`config.mk`:
```
export PLATFORM = asap7
export DESIGN_NAME = decode_issue_ctrl
export DESIGN_NICKNAME = d
export VERILOG_FILES = /design/src/rtl/decode_issue_ctrl_pkg.sv /design/src/rtl/decode_issue_ctrl_scoreboard.sv /design/src/rtl/decode_issue_ctrl.sv
export SDC_FILE = /design/constraint.sdc
export NUM_CORES = 1
export LEC_CHECK = 0
export BUFFER_PORTS_ARGS = -buffer_cell BUFx3_ASAP7_75t_R
export CORE_ASPECT_RATIO = 1.5
export CORE_MARGIN = 2
export CORE_UTILIZATION = 31
export CORNER = WC
export CTS_CLUSTER_DIAMETER = 15
export DETAILED_ROUTE_END_ITERATION = 12
export GPL_TIMING_DRIVEN = 0
export HOLD_SLACK_MARGIN = 2.0
export SETUP_SLACK_MARGIN = 2.0
export SYNTH_ARGS = -nofsm -noshare
export SYNTH_HDL_FRONTEND = slang
export SYNTH_HIERARCHICAL = 1
export SYNTH_MINIMUM_KEEP_SIZE = 0
export SYNTH_SLANG_ARGS = --single-unit
```
`constraint.sdc`:
```
# times in ps, capacitances in fF
create_clock -name clk -period 1010 [get_ports clk]
set_input_delay 0 -clock clk [delete_from_list [all_inputs] [get_ports clk]]
set_output_delay 0 -clock clk [all_outputs]
set_load 0.5 [all_outputs]
```
`src/rtl/decode_issue_ctrl_pkg.sv`:
```
// Shared types for the decode/issue control slice: issue bundle layout,
// register-count helper and squash-cause encoding.
package decode_issue_ctrl_pkg;

    // Id width used by issue_bundle_t. The top defaults REG_ID_W to this value;
    // any override of REG_ID_W must change this value to the same width.
    localparam int unsigned ISSUE_ID_W = 6;

    function automatic int unsigned num_regs(input int unsigned id_w);
        return 32'd1 << id_w;
    endfunction

    localparam int unsigned NUM_REGS = num_regs(ISSUE_ID_W);

    typedef struct packed {
        logic [ISSUE_ID_W-1:0] rd_id;
        logic                  rd_we;
        logic [ISSUE_ID_W-1:0] rs1_id;
        logic [ISSUE_ID_W-1:0] rs2_id;
        logic                  resolve;
        logic                  select_target_pc;
        logic                  squash_after_j;
        logic                  squash_after_jalr;
    } issue_bundle_t;

    typedef enum logic [1:0] {
        SQ_NONE,
        SQ_J,
        SQ_JALR
    } squash_cause_e;

endpackage

```
`src/rtl/decode_issue_ctrl_scoreboard.sv`:
```
// Pending-write scoreboard and RAW/WAW hazard compare for decode_issue_ctrl.
module decode_scoreboard
    import decode_issue_ctrl_pkg::*;
#(
    parameter int unsigned REG_ID_W = ISSUE_ID_W
) (
    input  logic                clk_i,
    input  logic                rst_i,
    input  logic                set_i,
    input  logic [REG_ID_W-1:0] set_id_i,
    input  logic                wb_valid_i,
    input  logic [REG_ID_W-1:0] wb_rd_id_i,
    input  logic                iss_valid_i,
    input  logic                iss_rd_we_i,
    input  logic [REG_ID_W-1:0] iss_rd_id_i,
    input  logic                dec_valid_i,
    input  logic                dec_rd_we_i,
    input  logic [REG_ID_W-1:0] dec_rd_id_i,
    input  logic [REG_ID_W-1:0] dec_rs1_id_i,
    input  logic [REG_ID_W-1:0] dec_rs2_id_i,
    output logic                hazard_o
);

    localparam int unsigned NREGS = num_regs(REG_ID_W);

    logic [NREGS-1:0] pending_q;
    logic [NREGS-1:0] pending_d;
    logic [NREGS-1:0] clr_vec;
    logic [NREGS-1:0] eff_pending;
    logic             iss_rd_live;
    logic             hit_rs1;
    logic             hit_rs2;
    logic             hit_rd;

    // Set is applied after clear so a same-cycle issue and writeback of one id leaves it pending.
    always_comb begin
        clr_vec = '0;
        if (wb_valid_i) begin
            clr_vec[wb_rd_id_i] = 1'b1;
        end
        eff_pending = pending_q & ~clr_vec;
        pending_d   = eff_pending;
        if (set_i && (set_id_i != '0)) begin
            pending_d[set_id_i] = 1'b1;
        end
        pending_d[0] = 1'b0;
    end

    always_comb begin
        iss_rd_live = iss_valid_i && iss_rd_we_i;
        hit_rs1 = (dec_rs1_id_i != '0) &&
                  (eff_pending[dec_rs1_id_i] || (iss_rd_live && (iss_rd_id_i == dec_rs1_id_i)));
        hit_rs2 = (dec_rs2_id_i != '0) &&
                  (eff_pending[dec_rs2_id_i] || (iss_rd_live && (iss_rd_id_i == dec_rs2_id_i)));
        hit_rd  = (dec_rd_id_i != '0) &&
                  (eff_pending[dec_rd_id_i] || (iss_rd_live && (iss_rd_id_i == dec_rd_id_i)));
        hazard_o = dec_valid_i && (hit_rs1 || hit_rs2 || (dec_rd_we_i && hit_rd));
    end

    always_ff @(posedge clk_i) begin
        if (rst_i) begin
            pending_q <= '0;
        end else begin
            pending_q <= pending_d;
        end
    end

endmodule

```
`src/rtl/decode_issue_ctrl.sv`:
```
// Decode-to-execute issue register with scoreboard stalls and J/JALR wrong-path squash.
// Optional stall counter output enabled by DECODE_ISSUE_STALL_CNT_EN.
module decode_issue_ctrl
    import decode_issue_ctrl_pkg::*;
#(
    parameter int unsigned REG_ID_W          = ISSUE_ID_W,
    parameter int unsigned SQUASH_J_SLOTS    = 1,
    parameter int unsigned SQUASH_JALR_SLOTS = 2,
    parameter int unsigned CNT_W             = 2
) (
    input  logic                clk,
    input  logic                rst,
    input  logic                dec_valid,
    output logic                dec_ready,
    input  logic [REG_ID_W-1:0] dec_rd_id,
    input  logic                dec_rd_we,
    input  logic [REG_ID_W-1:0] dec_rs1_id,
    input  logic [REG_ID_W-1:0] dec_rs2_id,
    input  logic                dec_resolve,
    input  logic                dec_select_target_pc,
    input  logic                dec_squash_after_j,
    input  logic                dec_squash_after_jalr,
    output logic                iss_valid,
    input  logic                iss_ready,
    output logic [REG_ID_W-1:0] iss_rd_id,
    output logic                iss_rd_we,
    output logic [REG_ID_W-1:0] iss_rs1_id,
    output logic [REG_ID_W-1:0] iss_rs2_id,
    output logic                iss_resolve,
    output logic                iss_select_target_pc,
    output logic                iss_squash_after_j,
    output logic                iss_squash_after_jalr,
    input  logic                wb_valid,
    input  logic [REG_ID_W-1:0] wb_rd_id,
    input  logic                ex_flush
`ifdef DECODE_ISSUE_STALL_CNT_EN
    ,
    output logic [31:0]         stall_cnt
`endif
);

    localparam logic [0:0] ST_NORMAL = 1'b0;
    localparam logic [0:0] ST_SQUASH = 1'b1;

    issue_bundle_t  iss_q, iss_d, dec_bundle;
    logic           iss_valid_q, iss_valid_d;
    logic [CNT_W-1:0] cnt_q, cnt_d, cause_slots;
    logic [0:0]     state;
    squash_cause_e  cause;
    logic           hazard;
    logic           adv;
    logic           accept;
    logic           load;
    logic           iss_fire;

    always_comb begin
        state     = (cnt_q != '0) ? ST_SQUASH : ST_NORMAL;
        adv       = !iss_valid_q || iss_ready;
        dec_ready = !rst && !ex_flush && ((state == ST_SQUASH) || (adv && !hazard));
        accept    = dec_valid && dec_ready;
        load      = accept && (state == ST_NORMAL);
        // A flushed issue-register entry is killed, so it neither sets pending nor starts a squash.
        iss_fire  = iss_valid_q && iss_ready && !ex_flush;
    end

    always_comb begin
        dec_bundle                   = '0;
        dec_bundle.rd_id             = dec_rd_id;
        dec_bundle.rd_we             = dec_rd_we;
        dec_bundle.rs1_id            = dec_rs1_id;
        dec_bundle.rs2_id            = dec_rs2_id;
        dec_bundle.resolve           = dec_resolve;
        dec_bundle.select_target_pc  = dec_select_target_pc;
        dec_bundle.squash_after_j    = dec_squash_after_j;
        dec_bundle.squash_after_jalr = dec_squash_after_jalr;
    end

    always_comb begin
        iss_d       = iss_q;
        iss_valid_d = iss_valid_q;
        if (ex_flush) begin
            iss_valid_d = 1'b0;
        end else if (load) begin
            iss_d       = dec_bundle;
            iss_valid_d = 1'b1;
        end else if (iss_ready) begin
            iss_valid_d = 1'b0;
        end
    end

    always_comb begin
        cause = SQ_NONE;
        if (iss_fire) begin
            if (iss_q.squash_after_jalr) begin
                cause = SQ_JALR;
            end else if (iss_q.squash_after_j) begin
                cause = SQ_J;
            end
        end
        case (cause)
            SQ_JALR: cause_slots = CNT_W'(SQUASH_JALR_SLOTS);
            SQ_J:    cause_slots = CNT_W'(SQUASH_J_SLOTS);
            default: cause_slots = '0;
        endcase
        cnt_d = cnt_q;
        if (ex_flush) begin
            cnt_d = '0;
        end else if (cause_slots != '0) begin
            cnt_d = cause_slots;
        end else if (accept && (state == ST_SQUASH)) begin
            cnt_d = cnt_q - CNT_W'(1);
        end
    end

    always_ff @(posedge clk) begin
        if (rst) begin
            iss_q       <= '0;
            iss_valid_q <= 1'b0;
            cnt_q       <= '0;
        end else begin
            iss_q       <= iss_d;
            iss_valid_q <= iss_valid_d;
            cnt_q       <= cnt_d;
        end
    end

    decode_scoreboard #(
        .REG_ID_W (REG_ID_W)
    ) u_scoreboard (
        .clk_i        (clk),
        .rst_i        (rst),
        .set_i        (iss_fire && iss_q.rd_we),
        .set_id_i     (iss_q.rd_id),
        .wb_valid_i   (wb_valid),
        .wb_rd_id_i   (wb_rd_id),
        .iss_valid_i  (iss_valid_q),
        .iss_rd_we_i  (iss_q.rd_we),
        .iss_rd_id_i  (iss_q.rd_id),
        .dec_valid_i  (dec_valid),
        .dec_rd_we_i  (dec_rd_we),
        .dec_rd_id_i  (dec_rd_id),
        .dec_rs1_id_i (dec_rs1_id),
        .dec_rs2_id_i (dec_rs2_id),
        .hazard_o     (hazard)
    );

    assign iss_valid             = iss_valid_q;
    assign iss_rd_id             = iss_q.rd_id;
    assign iss_rd_we             = iss_q.rd_we;
    assign iss_rs1_id            = iss_q.rs1_id;
    assign iss_rs2_id            = iss_q.rs2_id;
    assign iss_resolve           = iss_q.resolve;
    assign iss_select_target_pc  = iss_q.select_target_pc;
    assign iss_squash_after_j    = iss_q.squash_after_j;
    assign iss_squash_after_jalr = iss_q.squash_after_jalr;

`ifdef DECODE_ISSUE_STALL_CNT_EN
    logic [31:0] stall_cnt_q, stall_cnt_d;

    always_comb begin
        stall_cnt_d = stall_cnt_q;
        if (dec_valid && !dec_ready && !ex_flush && (stall_cnt_q != '1)) begin
            stall_cnt_d = stall_cnt_q + 32'd1;
        end
    end

    always_ff @(posedge clk) begin
        if (rst) begin
            stall_cnt_q <= '0;
        end else begin
            stall_cnt_q <= stall_cnt_d;
        end
    end

    assign stall_cnt = stall_cnt_q;
`endif

endmodule
```
[Word level (Yosys, flattened, before mapping)]
Index checks and enable logic that the tools add are counted.
Word-level totals
  bits of input ports: 35
  word-level logic and storage cells: 93
  memory bits (writable): 0
  output and inout port bits: 25
  bits in latches: 0
  memories kept: 0
  register bits: 90
  bits in read-only memories: 0
Operators by class
  order comparisons: 7
  multiply operators: 0
  add/subtract/negate cells: 1
  multiplexer cells: 21
  div/mod/pow operators: 0
  reductions and logical operators: 42
  bitwise operators: 5
  equality and inequality tests: 5
  shift operators: 0
Operator list (number)
  64-bit 2-to-1 mux: 2
  64-bit bitwise AND: 1
  64-bit inverter: 1
  64-bit OR: 1
  6-bit by 7-bit < comparator with 1-bit output, second input constant: 5
  6-bit nonzero test: 4
  1-bit logical AND: 21
  1-bit binary-select mux with 6-bit select: 3
  6-bit equality test: 3
  1-bit demux with 6-bit select: 2
  6-bit by 1-bit >= comparator with 1-bit output, second input constant: 2
  1-bit 2-to-1 mux: 9
  2-bit 2-to-1 mux: 4
  2-bit nonzero test: 4
  1-bit logical OR: 7
  1-bit zero test: 4
  2-bit case mux with 2 select lines: 1
  2-bit by 1-bit equality test with 1-bit output, second input constant: 1
  2-bit equality test, second input constant: 1
  1-bit inverter: 2
  2-bit AND reduction: 1
  2-bit OR reduction: 1
  2-bit by 1-bit subtractor with 2-bit output, second input constant: 1

[Longest topological paths before layout]
Gate-level depths: netlist of the first run.
  depth after elaboration: 22
  mapped depth: 16
  gate-level depth less buffers: 12

[By module]
Netlist of the first run, hierarchy kept.
Modules (own cells, without submodules)
  decode_scoreboard: area an instance 79.009 um^2, seq. area each 18.371 um^2, instances 1, cells each 674
  decode_issue_ctrl: area an instance 19.873 um^2, seq. area each 7.582 um^2, instances 1, cells each 153

[Least setup slack after synthesis of the first run]
OpenSTA, ideal clock, no wires.
  kind: flip-flop to flip-flop
  from: register iss_q (netlist bit iss_rd_id[0])
  to: register iss_q (netlist bit iss_rd_id[4])
  setup time: 8.5 ps
  stages on the path, launching flop included: 14
  setup slack: 318.3 ps
  required time: 1001.5 ps
  clock period less this slack: 691.7 ps
  arrival: 683.2 ps
  buffers on the path: 2
  cell sequence: DFFHQNx1 > INVx1 > XOR2x2 > OR4x1 > OR4x2 > OA221x2 > OA211x2 > AOI211x1 > AO211x2 > OR5x2 > INVx1 > BUFx5 > OA211x2 > BUFx2
Between the ends
  cells in the longest elaborated chain, start to end: 14
  elaborated cells on any way between the ends: 23
  classes of those cells: eq/ne: 3; reduce/logical: 20
Ends and longest elaborated chain
  start: declaration: RTL line decode_issue_ctrl.sv:45  | issue_bundle_t iss_q, iss_d, dec_bundle;
  start signal: assignment: RTL line decode_issue_ctrl.sv:121  | iss_q <= iss_d;
  6-bit equality test (on tied branches): RTL line decode_issue_ctrl_scoreboard.sv:52, decode_issue_ctrl_scoreboard.sv:54, decode_issue_ctrl_scoreboard.sv:56
  1-bit logical AND (on tied branches): RTL line decode_issue_ctrl_scoreboard.sv:52, decode_issue_ctrl_scoreboard.sv:54, decode_issue_ctrl_scoreboard.sv:56
  1-bit logical OR (on tied branches): RTL line decode_issue_ctrl_scoreboard.sv:52, decode_issue_ctrl_scoreboard.sv:54, decode_issue_ctrl_scoreboard.sv:56
  1-bit logical AND (on tied branches): RTL line decode_issue_ctrl_scoreboard.sv:51, decode_issue_ctrl_scoreboard.sv:53, decode_issue_ctrl_scoreboard.sv:55
  1-bit logical OR / 1-bit logical AND (equally long branches): RTL line decode_issue_ctrl_scoreboard.sv:57  | hazard_o = dec_valid_i && (hit_rs1 || hit_rs2 || (dec_rd_we_i && hit_rd));
  1-bit logical OR *: RTL line decode_issue_ctrl_scoreboard.sv:57
  1-bit logical AND *: RTL line decode_issue_ctrl_scoreboard.sv:57
  named net hazard: RTL line decode_issue_ctrl.sv:50  | logic hazard;
  1-bit zero test *: RTL line decode_issue_ctrl.sv:59  | dec_ready = !rst && !ex_flush && ((state == ST_SQUASH) || (adv && !hazard));
  1-bit logical AND *: RTL line decode_issue_ctrl.sv:59
  1-bit logical OR *: RTL line decode_issue_ctrl.sv:59
  1-bit logical AND *: RTL line decode_issue_ctrl.sv:59
  1-bit logical AND *: RTL line decode_issue_ctrl.sv:60  | accept = dec_valid && dec_ready;
  1-bit logical AND *: RTL line decode_issue_ctrl.sv:61  | load = accept && (state == ST_NORMAL);
  2-bit AND reduction (no source line) *
Mark *: on every way through the listed nets, which the timed path passes. The rest lies on a longest branch.
A chain may end at the register's enable or synchronous reset.

[Worst setup path in the final report of the first run]
  from: register iss_q (netlist bit iss_rd_id[0])
  to: register iss_q (netlist bit iss_rs2_id[0])
Same word-level chain as after synthesis.

==> metrics.txt, run 1 <==
status=finished clean; ys async rst share=0%; Remaining Overflow, GRT=0; Fin Setup TNS=0 ps; Post-Syn Area=between 90 and 100 sq um; height of the die=25.9 microns; r2r endpoint=iss_rs2_id[0]$_SDFFE_PP0P_; final hold viol count=0; Rel. slew slack=40.9%; Unique masters post-synth=47; largest net degree at the start of global routing=16; register-to-register setup slack=227 ps; Worst setup EP type=register; Antenna diodes=0; RSZ-0062 raised after global routing=false; Syn Nets=between 800 and 900; sequential area share after synthesis=between 20% and 30%; vias in the first global route=~7400; fmax=about 1300 MHz; Seq cells post-synth=slightly below 90; min-delay src=wb_rd_id[3]; final net count=941; clock skew=5.43 ps; top_reg_cell synth=DFFHQNx1; initial cell density of the core=31.5%; FF-to-FF Start=iss_rd_id[0]$_SDFFE_PP0P_; final setup margin=~230 ps; Pleak=between 1500 and 2000 nW; Core ar.=around 310 sq um; share of the synthesized area in the top cell type=roughly a quarter; clock tree from TritonCTS=done; M2 wire length=between 1 and 1.5 mm; Worst Path Required=1089 ps; DP Worst Slack=between 200 and 250 ps; setup violators final=0; Die ar.=roughly 480 sq um; post-layout min period=783 ps; Wirelength per Cell=around 3 microns; Worst VDD drop=0.00103 V; commonest cells after routing, fill and taps aside=DFFHQNx1, AO21x1, INVx1; max-cap viol count=0; CTS clk-pin slew, worst paths=between 20 and 30 ps; port buffer count=58; Ports=60; area leader, netlist=DFFHQNx1; Starting DRT DRC Count=265; Placed Cells=around 1000; ratio of cells with drive above 1 in the final layout=a little over two fifths; Worst Hold Depth=4; Vias per Instance=between 7 and 8; Setup CP Type=register to register; Pre-Repair DR Iteration Count=4; row count=80; first-pass GRT wire length=4.61 mm; drt total wl=approximately 3.2 mm; CTS Root Cell=BUFx8; Layout Cells excl Fill=1071; type of origin of the critical path=register; max-slew violation total from the final report=0; Routed Antenna Nets=0; Slew @ Worst Pin=between 150 and 200 ps; Crit Path Max Fanout=11; worst min-delay path category=input pin to register; Avg Cell Area, Syn=around 0.12 sq um; Layout area overhead=13.6%; die width=between 15 and 20 microns; routed wl M3=~1.8 mm; synth top area cells=DFFHQNx1, AO21x1, OA21x2; CTS max path bufs=2; vias=about 8300; most common cell after layout, fill and taps aside=DFFHQNx1; Syn Inst Count=between 800 and 900; synth warn=33; cts bufs inserted=9; CP arrival=between 800 and 900 ps; DR WL M4=about 260 microns; DR DRC count=0; clock sink count=89; hold endpoint=u_scoreboard/pending_q[15]$_SDFF_PP0_; pwr/cell area=roughly 1700 mW/mm^2; H-tree levels=3; Final period util=between 70 and 80%; Total GRT Usage=7.95%; dpl hpwl=2.62 mm; GP Congestion=0.608; r2r worst-path depth=13; worst-skew pair later-pin latency=around 83 ps; # Post-CTS Setup Buffers=0
what timing repair did:
action | 4_1_cts | 5_1_grt
hold endpoints to repair | 6 | 0
hold buffers | 10 | 0
gates resized for setup | 0 | 0
report_power, final:
group | internal [mW] | switching (mW) | leakage [nW]
registers | 0.0838 | 0.000408 | 225
logic | 0.0188 | 0.0211 | 1250
clock network | 0.0384 | 0.0311 | 52.1
total | 0.141 | 0.0526 | 1530
through the flow:
step	power [mW]	utilization (%)	hold slack (ps)	area, sq um
2_1_floorplan	0.117	-	17.2	98.9
3_3_place_gp	0.128	34.6	54.8	109
3_5_place_dp	0.128	34.6	53.6	109
4_1_cts	0.196	35.8	8.43	112
5_1_grt	0.200	35.8	8.24	112
6_report	0.195	35.8	9.45	112
metal layers:
metal / track usage, % / share of wire (%)
M4: 2.00 / 8.0
M7: 0 / 0
M5: 3.03 / 4.6
M3: 18.2 / 55
M6: 0 / 0
M2: 15.0 / 33
Yosys cell counts (9+ instances only):
cell type / count
AND2x2: 29
AND3x1: 33
AND4x1: 10
AO21x1: 88
AO221x1: 9
AO22x1: 10
AOI21x1: 37
BUFx2: 48
BUFx6f: 21
DFFHQNx1: 89
INVx1: 66
NAND2x1: 53
NOR2x1: 51
OA211x2: 41
OA21x2: 52
OA22x2: 9
OAI22x1: 9
OR2x2: 37
OR3x1: 35
OR4x1: 14
XOR2x2: 11
cell families after synthesis:
logic type,after synthesis,share of synthesized area [%]
AOI/OAI and AO/OA,297,34.7
xor gates and xnor gates,19,3.08
buffers and inverters,143,10.3
DFF,89,26.2
and+or+nand+nor,279,25.6
sequential cells by signal, summed over array words and instances (netlist names), 2 cells and up:
register                flops
iss_rs2_id                  6
iss_rs1_id                  6
u_scoreboard/pending_q     63
cnt_q                       2
iss_rd_id                   6
critical path, cell delays in order, from the launching register on:
cell      delay [ps]
DFFHQNx1          87
INVx1             87
XOR2x2            65
OR4x1             59
OR4x2             76
OA221x2           43
OA211x2           55
AOI211x1          30
AO211x2           47
OR5x2             52
INVx1             39
BUFx5             53
OA211x2           54
BUFx6f            27
cell type report:
cell class                 count  area (sq um)
sequential                    89          26.0
fill                        1581           201
multi-input combinational    595          62.7
tap                          160          4.67
inverter                      68          3.00
clock inverter                 3         0.525
timing repair buffer          68          5.80
buffer                        75          7.20
clock buffer                  13          2.41
how the worst max path moves through the flow:
stage                                   start                          to  cells past startpoint
floorplan           iss_rd_id[0]$_SDFFE_PP0P_   iss_rd_id[4]$_SDFFE_PP0P_                     13
global placement                  wb_rd_id[3]  iss_rs2_id[0]$_SDFFE_PP0P_                     16
detailed placement                wb_rd_id[3]  iss_rs2_id[0]$_SDFFE_PP0P_                     16
CTS                 iss_rd_id[0]$_SDFFE_PP0P_   iss_rd_id[4]$_SDFFE_PP0P_                     13
global route        iss_rd_id[0]$_SDFFE_PP0P_  iss_rs2_id[0]$_SDFFE_PP0P_                     13
finish              iss_rd_id[0]$_SDFFE_PP0P_  iss_rs2_id[0]$_SDFFE_PP0P_                     13
No activity file was read; power rests on OpenSTA's default activity.
==> inputs of run 2 (changes only) <==
Settings changed: ABC_AREA set to 1.
Clock period 1010 ps to 790 ps, I/O delays scaled along.
==> run 2 against run 1 <==
Non-clock buffer count up 41. Sequential share of layout area down 3.0 points. First-iteration DRC count down 61%. Combinational power up 63%. Clock power up 28%. Worst setup slack worse by 160 ps. Design area up 15%. Register-to-register slack worse by 93 ps.
==> metrics.txt, run 2 <==
Setup CP Type=input pin to register; Worst VDD drop=roughly 0.0011 V; Post-Syn Area=between 100 and 150 sq um; Die ar.=between 500 and 600 sq um; sequential area share after synthesis=23.3%; share of the synthesized area in the top cell type=23.3%; Fin Setup TNS=0 ps; GP Congestion=just under 0.7; clock sink count=89; drt total wl=3.57 mm; Wirelength per Cell=2.80 microns; synth warn=33; Crit Path Max Fanout=10; M2 wire length=about 1.2 mm; Routed Antenna Nets=0; Placed Area=121 sq um; clock skew=slightly below 6 ps; Syn Inst Count=961; routed wl M3=between 1.5 and 2 mm; Starting DRT DRC Count=approximately 100; ratio of cells with drive above 1 in the final layout=30.2%; Avg Cell Area, Syn=around 0.12 sq um; CTS clk-pin slew, worst paths=between 20 and 30 ps; Int Pwr=about 180 uW; Worst Path Required=between 800 and 900 ps; count leader, synth=AOI21x1; Unique masters post-synth=39; top post-synthesis cells by count=AOI21x1, NAND2x1, OAI21x1, INVx1, DFFHQNx1; register share of total power=between 40% and 50%; DP Worst Slack=just over 50 ps; synth top area cells=DFFHQNx1, AOI21x1, OAI21x1; Fillers=~1700; vias=9083; Util after Layout=a little over a third; height of the die=between 20 and 30 microns; Slew @ Worst Pin=between 150 and 200 ps; port buffer count=54; worst-skew pair later-pin latency=between 80 and 90 ps; combinational share of power=between 20% and 30%; Remaining Overflow, GRT=0; Top reg by flops=u_scoreboard/pending_q; post_cts resized=0; largest net degree at the start of global routing=15; max-slew violation total from the final report=0; Seq cells post-synth=89; Syn Nets=996; row count=85; post-layout min period=720 ps; worst min-delay path category=input pin to register; post-route cell area=129 sq um; setup violators final=0; vias in the first global route=about 8300; P_sw=between 80 and 90 uW; Core ar.=353 sq um; most common cell after layout, fill and taps aside=AOI21x1; sw frac=30.8%; pwr/cell area=2040 mW/mm^2; status=finished clean; area leader, netlist=DFFHQNx1; clock tree from TritonCTS=done; CTS max path bufs=2; Placed Cells=approximately 1200; cts bufs inserted=9; CTS Root Cell=BUFx8; register area=approximately 26 sq um; commonest cells after routing, fill and taps aside=AOI21x1, NAND2x1, BUFx2; register-to-register setup slack=about 130 ps; final setup margin=between 60 and 70 ps; ys async rst share=0%; max-cap viol count=0; Final period util=around nine tenths; Layout Cells excl Fill=approximately 1300; first-pass GRT wire length=roughly 5.1 mm; Pleak=about 1600 nW; DR WL M4=approximately 290 microns; Worst setup EP type=register; Ports=60; Layout area overhead=15.8%; Vias per Instance=7.14; final net count=approximately 1100; area of the multi-input gates=roughly 74 sq um; Total GRT Usage=8.10%; Pre-Repair DR Iteration Count=4; DR DRC count=0; Rel. slew slack=40.0%; die width=approximately 19 microns; H-tree levels=3; dpl hpwl=between 2 and 3 mm; top_reg_cell synth=DFFHQNx1; RSZ-0062 raised after global routing=false; Antenna diodes=0; initial cell density of the core=a little under a third; max FFs per register=63; final hold viol count=0; fmax=1390 MHz; Clk pwr share=roughly a third; type of origin of the critical path=input pin; CP arrival=around 780 ps
run 2: metal layers:
layer / share of wire (%) / global-route usage [%] / vias up
M4: 8.0 / 2.25 / 76
M6: 0 / 0 / 0
M2: 33 / 14.6 / 5086
M5: 4.3 / 3.08 / 0
M1: - / - / 3451
M7: 0 / 0 / -
M3: 55 / 18.9 / 470
run 2: area by class of cell:
| class | instances | area share [%] |
|---|---|---|
| repair buffers | 126 | 7.74 |
| clock inverters | 2 | 0.136 |
| clock buffers | 14 | 1.96 |
| inverters | 117 | 4.28 |
| flip-flops and latches | 89 | 20.1 |
| multi-input cells | 697 | 57.2 |
| well taps | 170 | 3.85 |
| plain buffers | 58 | 4.68 |
run 2: through the flow:
stage | hold slack (ps) | total power [mW]
4_1_cts | 4.75 | 0.263
3_3_place_gp | 16.1 | 0.173
6_report | 10.1 | 0.263
3_5_place_dp | 16.8 | 0.173
5_1_grt | 5.55 | 0.270
2_1_floorplan | 12.5 | 0.158
run 2: final timing paths:
check	start	end	depth (start not counted)
hold / removal	dec_rd_id[0]	iss_rd_id[0]$_SDFFE_PP0P_	5
setup reg to reg	iss_rd_id[4]$_SDFFE_PP0P_	iss_rs1_id[3]$_SDFFE_PP0P_	17
setup / recovery	dec_rs1_id[0]	iss_rs1_id[3]$_SDFFE_PP0P_	24
hold reg to reg	iss_rs1_id[0]$_SDFFE_PP0P_	iss_rs1_id[0]$_SDFFE_PP0P_	3
run 2: cell families after synthesis:
| group | count (synthesis) | share of synthesized area, % |
|---|---|---|
| xor gates and xnor gates | 13 | 1.87 |
| AOI/OAI and AO/OA | 380 | 37.9 |
| buffers and inverters | 175 | 10.4 |
| and+or+nand+nor | 304 | 26.6 |
| DFF | 89 | 23.3 |
run 2: timing repair:
action	4_1_cts	5_1_grt
setup buffers	0	0
hold buffers	72	0
endpoints found under the hold margin	29	0
run 2: power groups by stage:
stage / Clock (mW) / Sequential (mW) / Combinational, mW
finish: 0.0894 / 0.107 / 0.0673
global route: 0.0936 / 0.107 / 0.0694
CTS: 0.0901 / 0.107 / 0.0665
detailed placement: 0 / 0.110 / 0.0622
global placement: 0 / 0.110 / 0.0621
floorplan: 0 / 0.110 / 0.0471
run 2: worst max-delay path, stage by stage:
cell and delay, ps:
BUFx2 20, BUFx3 25, BUFx3 42, INVx2 22, NOR2x1 73, INVx2 91
OA21x2 62, OAI21x1 15, OAI21x1 22, NOR2x1 31, NOR2x1 22, NOR2x1 21
OAI21x1 19, NAND2x1 26, AOI21x1 21, INVx1 20, OAI21x1 22, INVx1 17
AND4x1 45, BUFx4f 37, BUFx5 49, NAND2x1 19, BUFx2 32, AOI21x1 16
==> inputs of run 3 (changes only) <==
Settings changed: SYNTH_HIERARCHICAL 1 to not set, SYNTH_MINIMUM_KEEP_SIZE 0 to not set.
Clock period 790 ps to 860 ps, I/O delays scaled along.
==> run 3 against run 2 <==
Clock-buffer cell count fell by 1. Global-route usage rose by 0.43 points. Non-clock buffer count fell by 24. First-iteration DRC count rose by 59%. Combinational power rose by 15%. Total power fell by 1.7%. Critical path type unchanged. Critical endpoint is now iss_rs1_id[4]$_SDFFE_PP0P_.
==> metrics.txt, run 3 <==
Util after Layout=35.0%; worst min-delay path category=input pin to register; Worst VDD drop=between 0.0007 and 0.0008 V; Avg Cell Area, Syn=0.114 sq um; Routed Antenna Nets=0; Crit Path Max Fanout=10; vias in the first global route=between 9000 and 10000; Worst setup EP type=register; slowest stage delay, CP=74 ps; Worst Path Required=just over 900 ps; drt total wl=~4.4 mm; Syn Nets=1228; clock skew=between 7 and 8 ps; first-pass GRT wire length=a little over 6 mm; status=finished clean; Layout area overhead=11.4%; post-route cell area=151 sq um; CTS max path bufs=2; clock tree from TritonCTS=done; Antenna diodes=0; H-tree levels=3; row count=94; Pre-Repair DR Iteration Count=4; initial cell density of the core=31.4%; Rel. slew slack=between 40% and 50%; Wirelength per Cell=between 2 and 3 microns; height of the die=roughly 30 microns; final net count=1325; fmax=roughly 1600 MHz; RSZ-0062 raised after global routing=false; crit-path most repeated cell=NAND2x1; sequential area share after synthesis=between 10% and 20%; type of origin of the critical path=input pin; max FFs per register=63; top post-synthesis cells by count=OAI21x1, AOI21x1, NAND2x1, INVx1, NOR2x1; synth warn=1; largest net degree at the start of global routing=16; clock sink count=a little under 90; Min Hold Slack=around 9.3 ps; # Post-CTS Setup Buffers=0; final hold viol count=0; dpl hpwl=between 3 and 4 mm; Ports=60; setup violators final=0; Starting DRT DRC Count=approximately 160; post-layout min period=628 ps; Die ar.=625 sq um; CTS clk-pin slew, worst paths=between 20 and 30 ps; ratio of cells with drive above 1 in the final layout=26.9%; Vias per Instance=between 7 and 8; synth top area cells=DFFHQNx1, OAI21x1, AOI21x1; max-slew violation total from the final report=0; Fin Setup TNS=0 ps; Slowest-stage cell, CP=NAND2x1; most common cell after layout, fill and taps aside=OAI21x1; Top reg by flops=u_scoreboard.pending_q; cts bufs inserted=9; CP arrival=692 ps; DR DRC count=0; Unique masters post-synth=40; Post-Syn Area=about 140 sq um; Total GRT Usage=under 10%; Pleak=1760 nW; Remaining Overflow, GRT=0; ys async rst share=0%; top_reg_cell synth=DFFHQNx1; share of the synthesized area in the top cell type=a little under a fifth; Core ar.=between 400 and 500 sq um; Placed Area=145 sq um; count leader, synth=OAI21x1; Seq cells post-synth=slightly below 90; Setup CP Type=input pin to register; die width=between 20 and 25 microns; max-cap viol count=0; Syn Inst Count=1193; vias=~11000; PnR Total Power=between 200 and 300 uW; port buffer count=between 40 and 50; worst-skew pair later-pin latency=~85 ps; pwr/cell area=between 1500 and 2000 mW/mm^2; GP Congestion=roughly 0.64; post_cts resized=0; area leader, netlist=DFFHQNx1; CP Cell Sequence=BUFx2 > BUFx12f > INVx8 > NOR2x2 > NAND2x1 > OAI21x1 > NOR2x1 > NOR2x1 > NAND2x1 > AOI21x1 > OAI21x1 > NAND2x1 > NAND2x1 > NAND2x1 > AOI21x1 > NOR2x1 > AOI21x1 > OAI21x1 > NAND3x2 > BUFx12f > OAI21x1 > AOI21x1 > BUFx2; commonest cells after routing, fill and taps aside=OAI21x1, AOI21x1, NAND2x1; CTS Root Cell=BUFx8; Slew @ Worst Pin=between 150 and 200 ps; Final period util=between 70% and 80%
==> run 3: cell types whose count changed after synthesis, moves of 17 or more <==
cell	delta
NAND2x2	+17
NOR2x1	+18
NAND2x1	+24
OAI21x1	+72
INVx1	+48
AO21x1	-22
AND2x2	+26
==> run 3: routing by layer <==
| layer | vias to the layer above | track usage (%) | routed length, microns |
|---|---|---|---|
| M1 | 4060 | - | - |
| M2 | 6108 | 15.8 | 1360 |
| M3 | 686 | 19.6 | 2400 |
| M4 | 132 | 2.00 | 372 |
| M5 | 4 | 3.35 | 252 |
| M6 | 4 | 0.00995 | 0 |
| M7 | - | 0.369 | 22 |
==> run 3: kinds of logic (layout without fill, tap and decap cells) <==
| logic type | count (synthesis) | count (layout) | synth area share [%] |
|---|---|---|---|
| compound gates | 440 | 440 | 37.1 |
| xor+xnor | 15 | 15 | 1.77 |
| buf+inv | 241 | 343 | 11.5 |
| flops | 89 | 89 | 19.1 |
| simple gates | 408 | 408 | 30.5 |
==> run 3: what timing repair did <==
item	CTS	global route
setup endpoints to repair	0	0
hold endpoints to repair	29	0
hold buffers	45	0
==> run 3: per-stage QoR <==
step           setup slack, ps  std cells
4_1_cts                    237       1483
5_1_grt                    212       1483
6_report                   232       1483
2_1_floorplan              300       1193
3_3_place_gp               204       1422
3_5_place_dp               205       1422
==> run 3: path summary, 6_finish.rpt <==
path	slack, ps	from	to	depth (start not counted)
worst max-delay path	232	wb_valid	iss_rs1_id[4]$_SDFFE_PP0P_	23
worst min-delay path	9	ex_flush	iss_valid$_SDFFE_PP0P_	4
worst max register to register	236	u_scoreboard.pending_q[9]$_SDFF_PP0_	iss_rs1_id[4]$_SDFFE_PP0P_	19
worst min register to register	95	iss_rs2_id[3]$_SDFFE_PP0P_	iss_rs2_id[3]$_SDFFE_PP0P_	3
==> run 3: worst max-delay path: cells and delay by family <==
family	cells	cell delay, ps
simple gates	10	323
compound gates	8	204
buf+inv	5	155
==> run 3: area by class of cell <==
class                           count  area, sq um
Clock inverter                      3        0.714
Tap cell                          188         5.48
Timing Repair Buffer               86         6.87
Sequential cell                    89         26.0
Inverter                          167         7.90
Buffer                             74         7.74
Fill cell                        2124          280
Clock buffer                       13         2.41
Multi-Input combinational cell    863         94.2
==> run 3: report_power, final <==
part           switching (mW)  internal, mW
Combinational          0.0487        0.0273
Clock                  0.0385        0.0451
Sequential           0.000204        0.0974
